$ cat src/rtl/maze_game_ctrl.sv
// maze_game_ctrl: round sequencer for the maze game.
// Detects start presses, runs a 3-2-1 countdown, enables the Timer during play,
// ends the round on goal or time limit, and latches the final time.
// Optional best-time record is compiled in when MAZE_CTRL_BEST_EN is defined;
// otherwise o_Best/o_BestValid/o_NewBest are tied to 0.
module maze_game_ctrl #(
  parameter int          TICK_CYCLES = 100000000,
  parameter logic [11:0] TIME_LIMIT  = 12'h300
) (
  input  logic        i_Clk,
  input  logic        i_Rst,
  input  logic        i_Start,
  input  logic        i_Goal,
  input  logic [3:0]  i_Sec0,
  input  logic [3:0]  i_Sec1,
  input  logic [3:0]  i_Sec2,
  output logic        o_TimerEnable,
  output logic [1:0]  o_State,
  output logic [1:0]  o_Countdown,
  output logic        o_TimedOut,
  output logic [11:0] o_Final,
  output logic [11:0] o_Best,
  output logic        o_BestValid,
  output logic        o_NewBest
);

  typedef enum logic [1:0] {IDLE = 2'd0, READY = 2'd1, RUN = 2'd2, DONE = 2'd3} state_t;

  localparam int            TW        = $clog2(TICK_CYCLES);
  localparam logic [TW-1:0] TICK_LAST = TW'(TICK_CYCLES - 1);

  state_t        state;
  logic [TW-1:0] tick_cnt;
  logic          start_q;   // previous-cycle button sample; resets high so a held button is not a start
  logic          start_ev;
  logic [11:0]   digits;

  assign start_ev = i_Start & ~start_q;
  assign digits   = {i_Sec2, i_Sec1, i_Sec0};
  assign o_State  = state;

  // Round FSM: state, countdown, timer enable and end-of-round latch
  always_ff @(posedge i_Clk or posedge i_Rst) begin
    if (i_Rst) begin
      state         <= IDLE;
      tick_cnt      <= '0;
      start_q       <= 1'b1;
      o_Countdown   <= 2'd0;
      o_TimerEnable <= 1'b0;
      o_TimedOut    <= 1'b0;
      o_Final       <= 12'h000;
    end else begin
      start_q <= i_Start;
      case (state)
        IDLE: begin
          if (start_ev) begin
            state       <= READY;
            o_Countdown <= 2'd3;
            tick_cnt    <= '0;
            o_Final     <= 12'h000;
            o_TimedOut  <= 1'b0;
          end
        end
        READY: begin
          if (start_ev) begin
            state       <= IDLE;
            o_Countdown <= 2'd0;
            tick_cnt    <= '0;
          end else if (tick_cnt == TICK_LAST) begin
            tick_cnt <= '0;
            if (o_Countdown == 2'd1) begin
              state         <= RUN;
              o_Countdown   <= 2'd0;
              o_TimerEnable <= 1'b1;
            end else begin
              o_Countdown <= o_Countdown - 2'd1;
            end
          end else begin
            tick_cnt <= tick_cnt + 1'b1;
          end
        end
        RUN: begin
          // abort beats goal, goal beats time limit
          if (start_ev) begin
            state         <= IDLE;
            o_TimerEnable <= 1'b0;
          end else if (i_Goal) begin
            state         <= DONE;
            o_Final       <= digits;
            o_TimedOut    <= 1'b0;
            o_TimerEnable <= 1'b0;
          end else if (digits == TIME_LIMIT) begin
            state         <= DONE;
            o_Final       <= TIME_LIMIT;
            o_TimedOut    <= 1'b1;
            o_TimerEnable <= 1'b0;
          end
        end
        DONE: begin
          if (start_ev) begin
            state       <= READY;
            o_Countdown <= 2'd3;
            tick_cnt    <= '0;
            o_Final     <= 12'h000;
            o_TimedOut  <= 1'b0;
          end
        end
        default: begin
          state         <= IDLE;
          o_TimerEnable <= 1'b0;
        end
      endcase
    end
  end

`ifdef MAZE_CTRL_BEST_EN
  // Best-clear record: updated on the same edge that latches o_Final for a goal finish
  always_ff @(posedge i_Clk or posedge i_Rst) begin
    if (i_Rst) begin
      o_Best      <= 12'h000;
      o_BestValid <= 1'b0;
      o_NewBest   <= 1'b0;
    end else begin
      o_NewBest <= 1'b0;
      if (state == RUN && !start_ev && i_Goal && (!o_BestValid || digits < o_Best)) begin
        o_Best      <= digits;
        o_BestValid <= 1'b1;
        o_NewBest   <= 1'b1;
      end
    end
  end
`else
  assign o_Best      = 12'h000;
  assign o_BestValid = 1'b0;
  assign o_NewBest   = 1'b0;
`endif

endmodule

$ cat config.mk
export PLATFORM = asap7
export DESIGN_NAME = maze_game_ctrl
export DESIGN_NICKNAME = d
export VERILOG_FILES = /design/src/rtl/maze_game_ctrl.sv
export SDC_FILE = /design/constraint.sdc
export NUM_CORES = 1
export LEC_CHECK = 0
export ABC_CLOCK_PERIOD_IN_PS = 352
export BUFFER_PORTS_ARGS = -buffer_cell BUFx2_ASAP7_75t_R
export CAP_MARGIN = 20
export CORE_MARGIN = 1
export CORE_UTILIZATION = 45
export CORNER = TC
export DETAILED_ROUTE_END_ITERATION = 6
export PLACE_DENSITY_LB_ADDON = 0.08
export REMOVE_ABC_BUFFERS = 1
export SLEW_MARGIN = 20
export SYNTH_ARGS = -nofsm -noshare
export SYNTH_HDL_FRONTEND = slang
export SYNTH_SLANG_ARGS = --single-unit
$ cat constraint.sdc
# times in ps, capacitances in fF
create_clock -name i_Clk -period 352 [get_ports i_Clk]
set_input_delay 17.6 -clock i_Clk [delete_from_list [all_inputs] [get_ports i_Clk]]
set_output_delay 17.6 -clock i_Clk [all_outputs]
set_load 5 [all_outputs]
==> results of run 1 <==
state kept, by name, summed over array words and instances (netlist names):
register       count
o_TimerEnable      1
o_Countdown        2
o_State            2
o_TimedOut         1
tick_cnt          27
start_q            1
o_Final           12
cell type report:
class,count,area (um^2)
Clock buffer,6,0.437
Multi-Input combinational cell,158,15.7
Sequential cell,46,17.4
Timing Repair Buffer,72,5.66
Tie cell,60,2.62
Fill cell,443,32.0
Inverter,25,1.11
Clock inverter,2,0.160
Tap cell,64,1.87
timing repair:
action                     in CTS  in global routing
hold endpoints to repair       30                  0
cloned                          0                  1
resized for setup               1                  0
setup buffers                   2                  2
hold buffers                   15                  0
pin swaps                       1                  2
setup endpoints to repair       6                  4
worst max-delay path by stage:
stage,from,to,slack (ps),cells after the start
after floorplan,tick_cnt[0],tick_cnt[1],-24,5
after global placement,tick_cnt[1],tick_cnt[19],-3,6
after detailed placement,tick_cnt[1],tick_cnt[19],-6,6
after CTS,tick_cnt[3],tick_cnt[19],1,6
after global routing,tick_cnt[2],tick_cnt[19],5,6
final,tick_cnt[3],tick_cnt[19],13,6
per-stage QoR:
step           total power, mW  hold slack [ps]  cells  setup TNS, ps
6_report                 0.394             3.29    433              0
5_1_grt                  0.411            0.657    433              0
4_1_cts                  0.396             2.07    430              0
3_5_place_dp             0.322             25.7    405          -10.1
3_3_place_gp             0.322             25.6    405          -2.97
2_1_floorplan            0.271             7.22    288          -81.7
cell families after synthesis:
logic type	Yosys count	share of synthesized area, %
xor+xnor	11	4.88
flops	46	48.3
other cells	2	0.242
simple gates	107	27.1
buf+inv	48	8.24
compound gates	38	10.9
fa+ha+maj	1	0.363
metal layers:
| metal | vias up | track usage [%] | wire length (um) |
|---|---|---|---|
| M1 | 1024 | - | - |
| M2 | 1474 | 17.3 | 287 |
| M3 | 140 | 12.7 | 299 |
| M4 | 23 | 2.23 | 60 |
| M5 | 0 | 1.48 | 16 |
| M6 | 0 | 0 | 0 |
| M7 | - | 0 | 0 |
synth_stat cells:
master and number:
AND2x2 16, OR5x1 8, BUFx6f 2, NOR2x1 4, OAI21x1 11, BUFx2 19
TIEHIx1 1, AND3x1 30, OR2x2 5, XOR2x2 10, BUFx3 1, AO32x1 1
BUFx4f 1, AND3x2 1, OA21x2 2, NAND2x1 14, OR4x1 12, AO21x1 17
INVx1 25, AOI22x1 1, MAJx2 1, OR3x1 17, TIELOx1 1, OA211x2 6
DFFASRHQNx1 46, XNOR2x2 1
power breakdown:
group	internal, mW	switching [mW]
Combinational	0.0751	0.118
Clock	0.0200	0.0501
Sequential	0.120	0.0107
worst max-delay path, stage by stage, from the launching register on:
cell         delay [ps]
DFFASRHQNx1          68
OR4x1                47
OR5x1                57
OR3x2                48
OR5x1                54
XNOR2x2              31
AND2x2               19
==> flow_summary.ini, run 1 <==
[sta]
finalSetupViolations = 0
finalCriticalPeriod_ps = 339
setup_slack_ps = 13.3
finalCritPeriodShare_pct = 96.2
fmax_mhz = 2950
clock_skew_ps = 6.32
worst_pin_slew_ps = 93.7
grt_setup_unrepaired = false
slew_violations = 0
slew_headroom_pct = 70.7
finalHoldViolations = 0

[critical_path]
r2r-end = tick_cnt[19]
cp.arrival_ps = 380
required_ps = 393
cp-end-kind = register
reg2reg_depth = 6
r2r_setup_slack_ps = 13
critical_path_class = register to register
timing.rr.start = tick_cnt[3]
crit_fanout = 6
startpoint_type = register

[layout]
finalInstanceArea_um2 = 45.0
diodes = 0
mostFrequentLayoutCells = BUFx2 (54), DFFASRHQNx1 (46), TIEHIx1 (46), AND3x1 (30), INVx1 (24)
fin_util_pct = 58.5
drive_gt1_share_pct = 33.6
final_common_cell = BUFx2
area_growth_pct = 24.6
num-nets-final = 384

[global_route]
grt_pass1_vias = 2346
grt_overflow = 0
grt_pass1_wl_um = 1090
grt_max_degree = 28
grt_usage_pct = 6.85

[synthesis]
yosysTopAreaCell = DFFASRHQNx1
netlist_area_um2 = 36.1
synth_area_leaders = DFFASRHQNx1 (48%), AND3x1 (7.3%), XOR2x2 (4.4%)
synth_seq_cells = 46
synthCells = 253
synth-warning-count = 1
yosysTopAreaCellShare_pct = 48.3
ys_types = 26
ys_seq_area_share_pct = 48.3
avgSynthCellArea_um2 = 0.143

[hold_path]
hp-class = primary input to register
holdPathEnd = o_Final[1]
min_path_cells = 4
min_from = i_Sec0[1]

[floorplan]
fp.dieW_um = 11.0
io_pins = 48
die_h_um = 11.0
row_count = 32
coreArea_um2 = 77.0
die_area_um2 = 120
start_util_pct = 46.9

[clock_network]
cts_buffers = 5
htree_levels = 2
cts.clk_slew.worst_paths_ps = 43
cts_max_path_buffers = 2
cts_sinks = 46
insertion_delay_ps = 55
cts_tree = done
clockRootBuffer = BUFx2

[placement]
port-buffer-count = 33
dp_slack_ps = -6.18
gp_congestion = 0.540
placed_area_um2 = 42.9
hpwl_um = 493

[pwr]
vdd_drop_max_mv = 2.59
cellLeakagePower_nw = 33.6
power.density_mw_per_mm2 = 8760

[drt]
wl_per_cell_um = 1.53
final_antenna_net_count = 0
drc = 0
routed-via-count = 2661
drt_first_pass_iters = 2
viasPerCell = 6.15
drt-initial-drc-count = 89
wl_um = 663

[job]
cap_violations = 0

[run_status]
status = finished clean
No activity file was read; power rests on OpenSTA's default activity.
==> inputs of run 2 (changes only) <==
CTS_CLUSTER_DIAMETER = 40   (was not set)
SETUP_SLACK_MARGIN = 40.0   (was not set)
==> run 2 against run 1 <==
Register-to-register slack improved by 5 ps. Global-route usage rose by 0.10 points. Sequential cell count did not move. Fmax rose by 1.5%. Critical path type unchanged. Highest routed layer unchanged.
==> flow_summary.ini, run 2 (same netlist as run 1, synthesis figures left out) <==
[pwr]
cellLeakagePower_nw = 33.9
power.density_mw_per_mm2 = 8870
finalPower_uw = 401
vdd_drop_max_mv = 2.68

[clock_network]
insertion_delay_ps = 56
cts_buffers = 5
clockRootBuffer = BUFx2
cts.clk_slew.worst_paths_ps = 43
cts_tree = done
cts_max_path_buffers = 2
cts_sinks = 46
htree_levels = 2

[sta]
finalCriticalPeriod_ps = 334
finalHoldViolations = 0
finalCritPeriodShare_pct = 94.8
fmax_mhz = 3000
worst_pin_slew_ps = 94.2
grt_setup_unrepaired = true
fin_hold_ws_ps = 3.34
slew_headroom_pct = 70.6
slew_violations = 0
clock_skew_ps = 6.87
finalSetupViolations = 0

[layout]
largest-register = tick_cnt
area_growth_pct = 25.2
finalInstanceArea_um2 = 45.2
mostFrequentLayoutCells = BUFx2 (54), DFFASRHQNx1 (46), TIEHIx1 (46), AND3x1 (30), INVx1 (24)
largest_reg_flops = 27
final_common_cell = BUFx2
num-nets-final = 384
final_cells = 433
diodes = 0
drive_gt1_share_pct = 34.1
largest_registers = tick_cnt (27), o_Final (12)

[hold_path]
hp-class = primary input to register

[drt]
routed-via-count = 2635
final_antenna_net_count = 0
drt_first_pass_iters = 2
wl_per_cell_um = 1.54
drt-initial-drc-count = 103
wl_um = 665
viasPerCell = 6.09
drc = 0

[floorplan]
io_pins = 48
coreArea_um2 = 77.0
die_area_um2 = 120
row_count = 32
die_h_um = 11.0
start_util_pct = 46.9
fp.dieW_um = 11.0

[placement]
hpwl_um = 493
dp.cells = 405
placed_area_um2 = 42.9
port-buffer-count = 33
gp_congestion = 0.540

[global_route]
grt_overflow = 0
grt_pass1_vias = 2367
grt_pass1_wl_um = 1100
grt_max_degree = 28
grt_usage_pct = 6.95

[critical_path]
critical_path_class = register to register
cp-end-kind = register
crit_fanout = 6
startpoint_type = register
cp.arrival_ps = 375
required_ps = 394

[job]
cap_violations = 0

[run_status]
status = finished clean
-- run 2: cell types whose count changed in the layout (fill, tap and decap cells not counted) --
cell and delta:
BUFx6f -1, AO21x1 -1, NAND2x1 -1, BUFx12f +1, AO21x2 +1, NAND2x2 +1
-- run 2: path summary, 6_finish.rpt --
kind / startpoint / to / slack, ps / cells past startpoint
worst max-delay path: tick_cnt[0] / tick_cnt[26] / 18 / 6
worst min-delay path: i_Sec0[1] / o_Final[1] / 3 / 4
worst max register to register: tick_cnt[0] / tick_cnt[26] / 18 / 6
worst min register to register: o_Final[4] / o_Final[4] / 67 / 2
max in group asynchronous: i_Rst / tick_cnt[13] / 249 / 5
min in group asynchronous: i_Rst / o_Final[0] / 6 / 4
-- run 2: report_power, final --
| part | leakage, nW | internal (mW) | switching [mW] |
|---|---|---|---|
| Sequential | 6.74 | 0.120 | 0.0106 |
| Clock | 0.588 | 0.0200 | 0.0500 |
| Combinational | 26.6 | 0.0800 | 0.120 |
-- run 2: routing by layer --
| metal | GRT usage, % | wire length, um |
|---|---|---|
| M2 | 17.6 | 287 |
| M3 | 12.8 | 304 |
| M4 | 2.23 | 57 |
| M5 | 1.48 | 15 |
| M6 | 0 | 0 |
| M7 | 0 | 0 |
-- run 2: worst max-delay path, stage by stage, from the launching register on --
cell,delay [ps]
DFFASRHQNx1,70
OR4x1,47
OR5x1,57
OR3x2,48
OR4x1,43
XOR2x2,35
AND2x2,19
-- run 2: through the flow --
stage	util [%]	setup slack [ps]	TNS, ps
after floorplan	-	-23.6	-81.7
after global placement	55.7	-2.97	-2.97
after detailed placement	55.7	-6.18	-10.1
after CTS	58.5	19.6	0
after global routing	58.7	12.6	0
final	58.7	18.2	0
-- run 2: repair_timing --
item | in CTS | in global routing
setup buffers | 4 | 0
hold endpoints to repair | 30 | 0
cloned | 1 | 0
resized for setup | 2 | 2
pin swaps | 13 | 7
hold buffers | 15 | 0
endpoints found under the setup margin | 30 | 29
-- run 2: cell type report --
cell class | count | area [um^2]
Sequential cell | 46 | 17.4
Inverter | 25 | 1.11
Multi-Input combinational cell | 158 | 15.8
Tap cell | 64 | 1.87
Fill cell | 443 | 31.8
Timing Repair Buffer | 72 | 5.77
Tie cell | 60 | 2.62
Clock inverter | 2 | 0.160
Clock buffer | 6 | 0.437
==> inputs of run 3 (changes only) <==
ABC_CLOCK_PERIOD_IN_PS = 420   (was 352)
clock period = 420 ps   (was 352 ps; I/O delays follow)
==> run 3 against run 2 <==
Non-clock buffer count fell by 19. Fmax decreased by 12%. Register-to-register slack better by 24 ps. Clock-buffer cell count is 2 higher. Largest cell class unchanged.
==> flow_summary.ini, run 3 (same netlist as run 1, synthesis figures left out) <==
[layout]
multi_input_area_um2 = 15.6
drive_gt1_share_pct = 30.1
register_area_um2 = 17.4
largest_reg_flops = 27
num-fill-cells = 430
largest_registers = tick_cnt (27), o_Final (12)
num-nets-final = 364
fin_util_pct = 56.4
final_common_cell = BUFx2
area_growth_pct = 20.2
final_cells = 413
mostFrequentLayoutCells = BUFx2 (54), DFFASRHQNx1 (46), TIEHIx1 (46), AND3x1 (30), INVx1 (24)
largest-register = tick_cnt
diodes = 0

[sta]
worst_pin_slew_ps = 110
slew_headroom_pct = 65.7
finalSetupTns_ps = 0
grt_setup_unrepaired = false
fmax_mhz = 2650
clock_skew_ps = 5.68
finalCriticalPeriod_ps = 377
finalHoldViolations = 0
finalCritPeriodShare_pct = 89.8
finalSetupViolations = 0
slew_violations = 0

[critical_path]
cpMostUsedCell = OR4x1
worst-path-buf-inv = 1
slowest_stage = DFFASRHQNx1
reg2reg_depth = 6
cp.arrival_ps = 430
path_delay_family = simple AND/OR/NAND/NOR gates
endpoint = tick_cnt[1]
cp-startpoint = tick_cnt[2]
critPathMaxStageDelay_ps = 76
required_ps = 472
crit_cells = 6
critical_path_class = register to register
r2r-end = tick_cnt[1]
startpoint_type = register
crit_fanout = 26
timing.rr.start = tick_cnt[2]
r2r_setup_slack_ps = 43
cp-end-kind = register
path_cells = OR4x1 > OR5x1 > OR4x1 > AO21x1 > BUFx3 > OA211x2

[global_route]
grt_usage_pct = 6.72
grt_max_degree = 27
grt_pass1_vias = 2266
grt_pass1_wl_um = 1060
grt_overflow = 0

[pwr]
cellLeakagePower_nw = 30.3
finalPower_uw = 333
vdd_drop_max_mv = 2.67
power.density_mw_per_mm2 = 7660

[placement]
port-buffer-count = 33
hpwl_um = 472
gp_congestion = 0.517
dp.cells = 388

[job]
cap_violations = 0

[clock_network]
cts_buffers = 5
cts.clk_slew.worst_paths_ps = 41
cts_tree = done
insertion_delay_ps = 56
cts_sinks = 46
cts_max_path_buffers = 2
clockRootBuffer = BUFx2
htree_levels = 2

[floorplan]
start_util_pct = 46.9
die_h_um = 11.0
io_pins = 48
coreArea_um2 = 77.0
die_area_um2 = 120
fp.dieW_um = 11.0
row_count = 32

[drt]
drc = 0
wl_um = 654
drt_first_pass_iters = 3
wl_per_cell_um = 1.58
routed-via-count = 2564
drt-initial-drc-count = 99
viasPerCell = 6.21
final_antenna_net_count = 0

[run_status]
status = finished clean

[hold_path]
min_from = i_Goal
hp-class = primary input to register
run 3: report_power, final:
group | switching, mW | internal [mW]
registers | 0.0119 | 0.101
clock network | 0.0402 | 0.0324
logic | 0.0930 | 0.0544
run 3: how the worst min path moves through the flow:
| stage | slack (ps) | depth (start not counted) | end |
|---|---|---|---|
| 2_1_floorplan | 11 | 0 | start_q |
| 4_1_cts | 6 | 4 | o_Final[11] |
| 3_3_place_gp | 29 | 1 | start_q |
| 6_report | 8 | 4 | o_TimedOut |
| 3_5_place_dp | 29 | 1 | start_q |
| 5_1_grt | 5 | 3 | o_Final[9] |
run 3: worst register-to-register path, stage delays in order, from the launching register on:
cell and delay (ps):
DFFASRHQNx1 76, OR4x1 49, OR5x1 62, OR4x1 56, AO21x1 35, BUFx3 37, OA211x2 59
run 3: layer usage:
layer / GRT usage (%) / vias up / routed length [um]
M1: - / 982 / -
M2: 16.6 / 1401 / 265
M3: 12.4 / 156 / 303
M4: 2.46 / 25 / 69
M5: 1.59 / 0 / 16
M6: 0 / 0 / 0
M7: 0 / - / 0
run 3: through the flow:
step / setup slack [ps] / area, um^2 / hold WS [ps]
2_1_floorplan: 44.4 / 36.8 / 10.6
3_3_place_gp: 48.6 / 41.3 / 29.0
3_5_place_dp: 44.2 / 41.3 / 29.3
4_1_cts: 41.5 / 43.2 / 6.41
5_1_grt: 40.9 / 43.4 / 5.25
6_report: 42.6 / 43.4 / 7.64
run 3: final cells by class:
cell class	count	area share, %
multi-input cells	157	36.0
flip-flops and latches	46	40.2
repair buffers	53	9.07
tie cells	60	6.04
inverters	25	2.55
clock buffers	8	1.88
well taps	64	4.30
run 3: what timing repair did:
action,CTS,global route
pin swaps,0,0
hold endpoints to repair,34,0
setup buffers,0,2
hold buffers,15,0
gates resized for setup,1,0
endpoints found under the setup margin,1,2
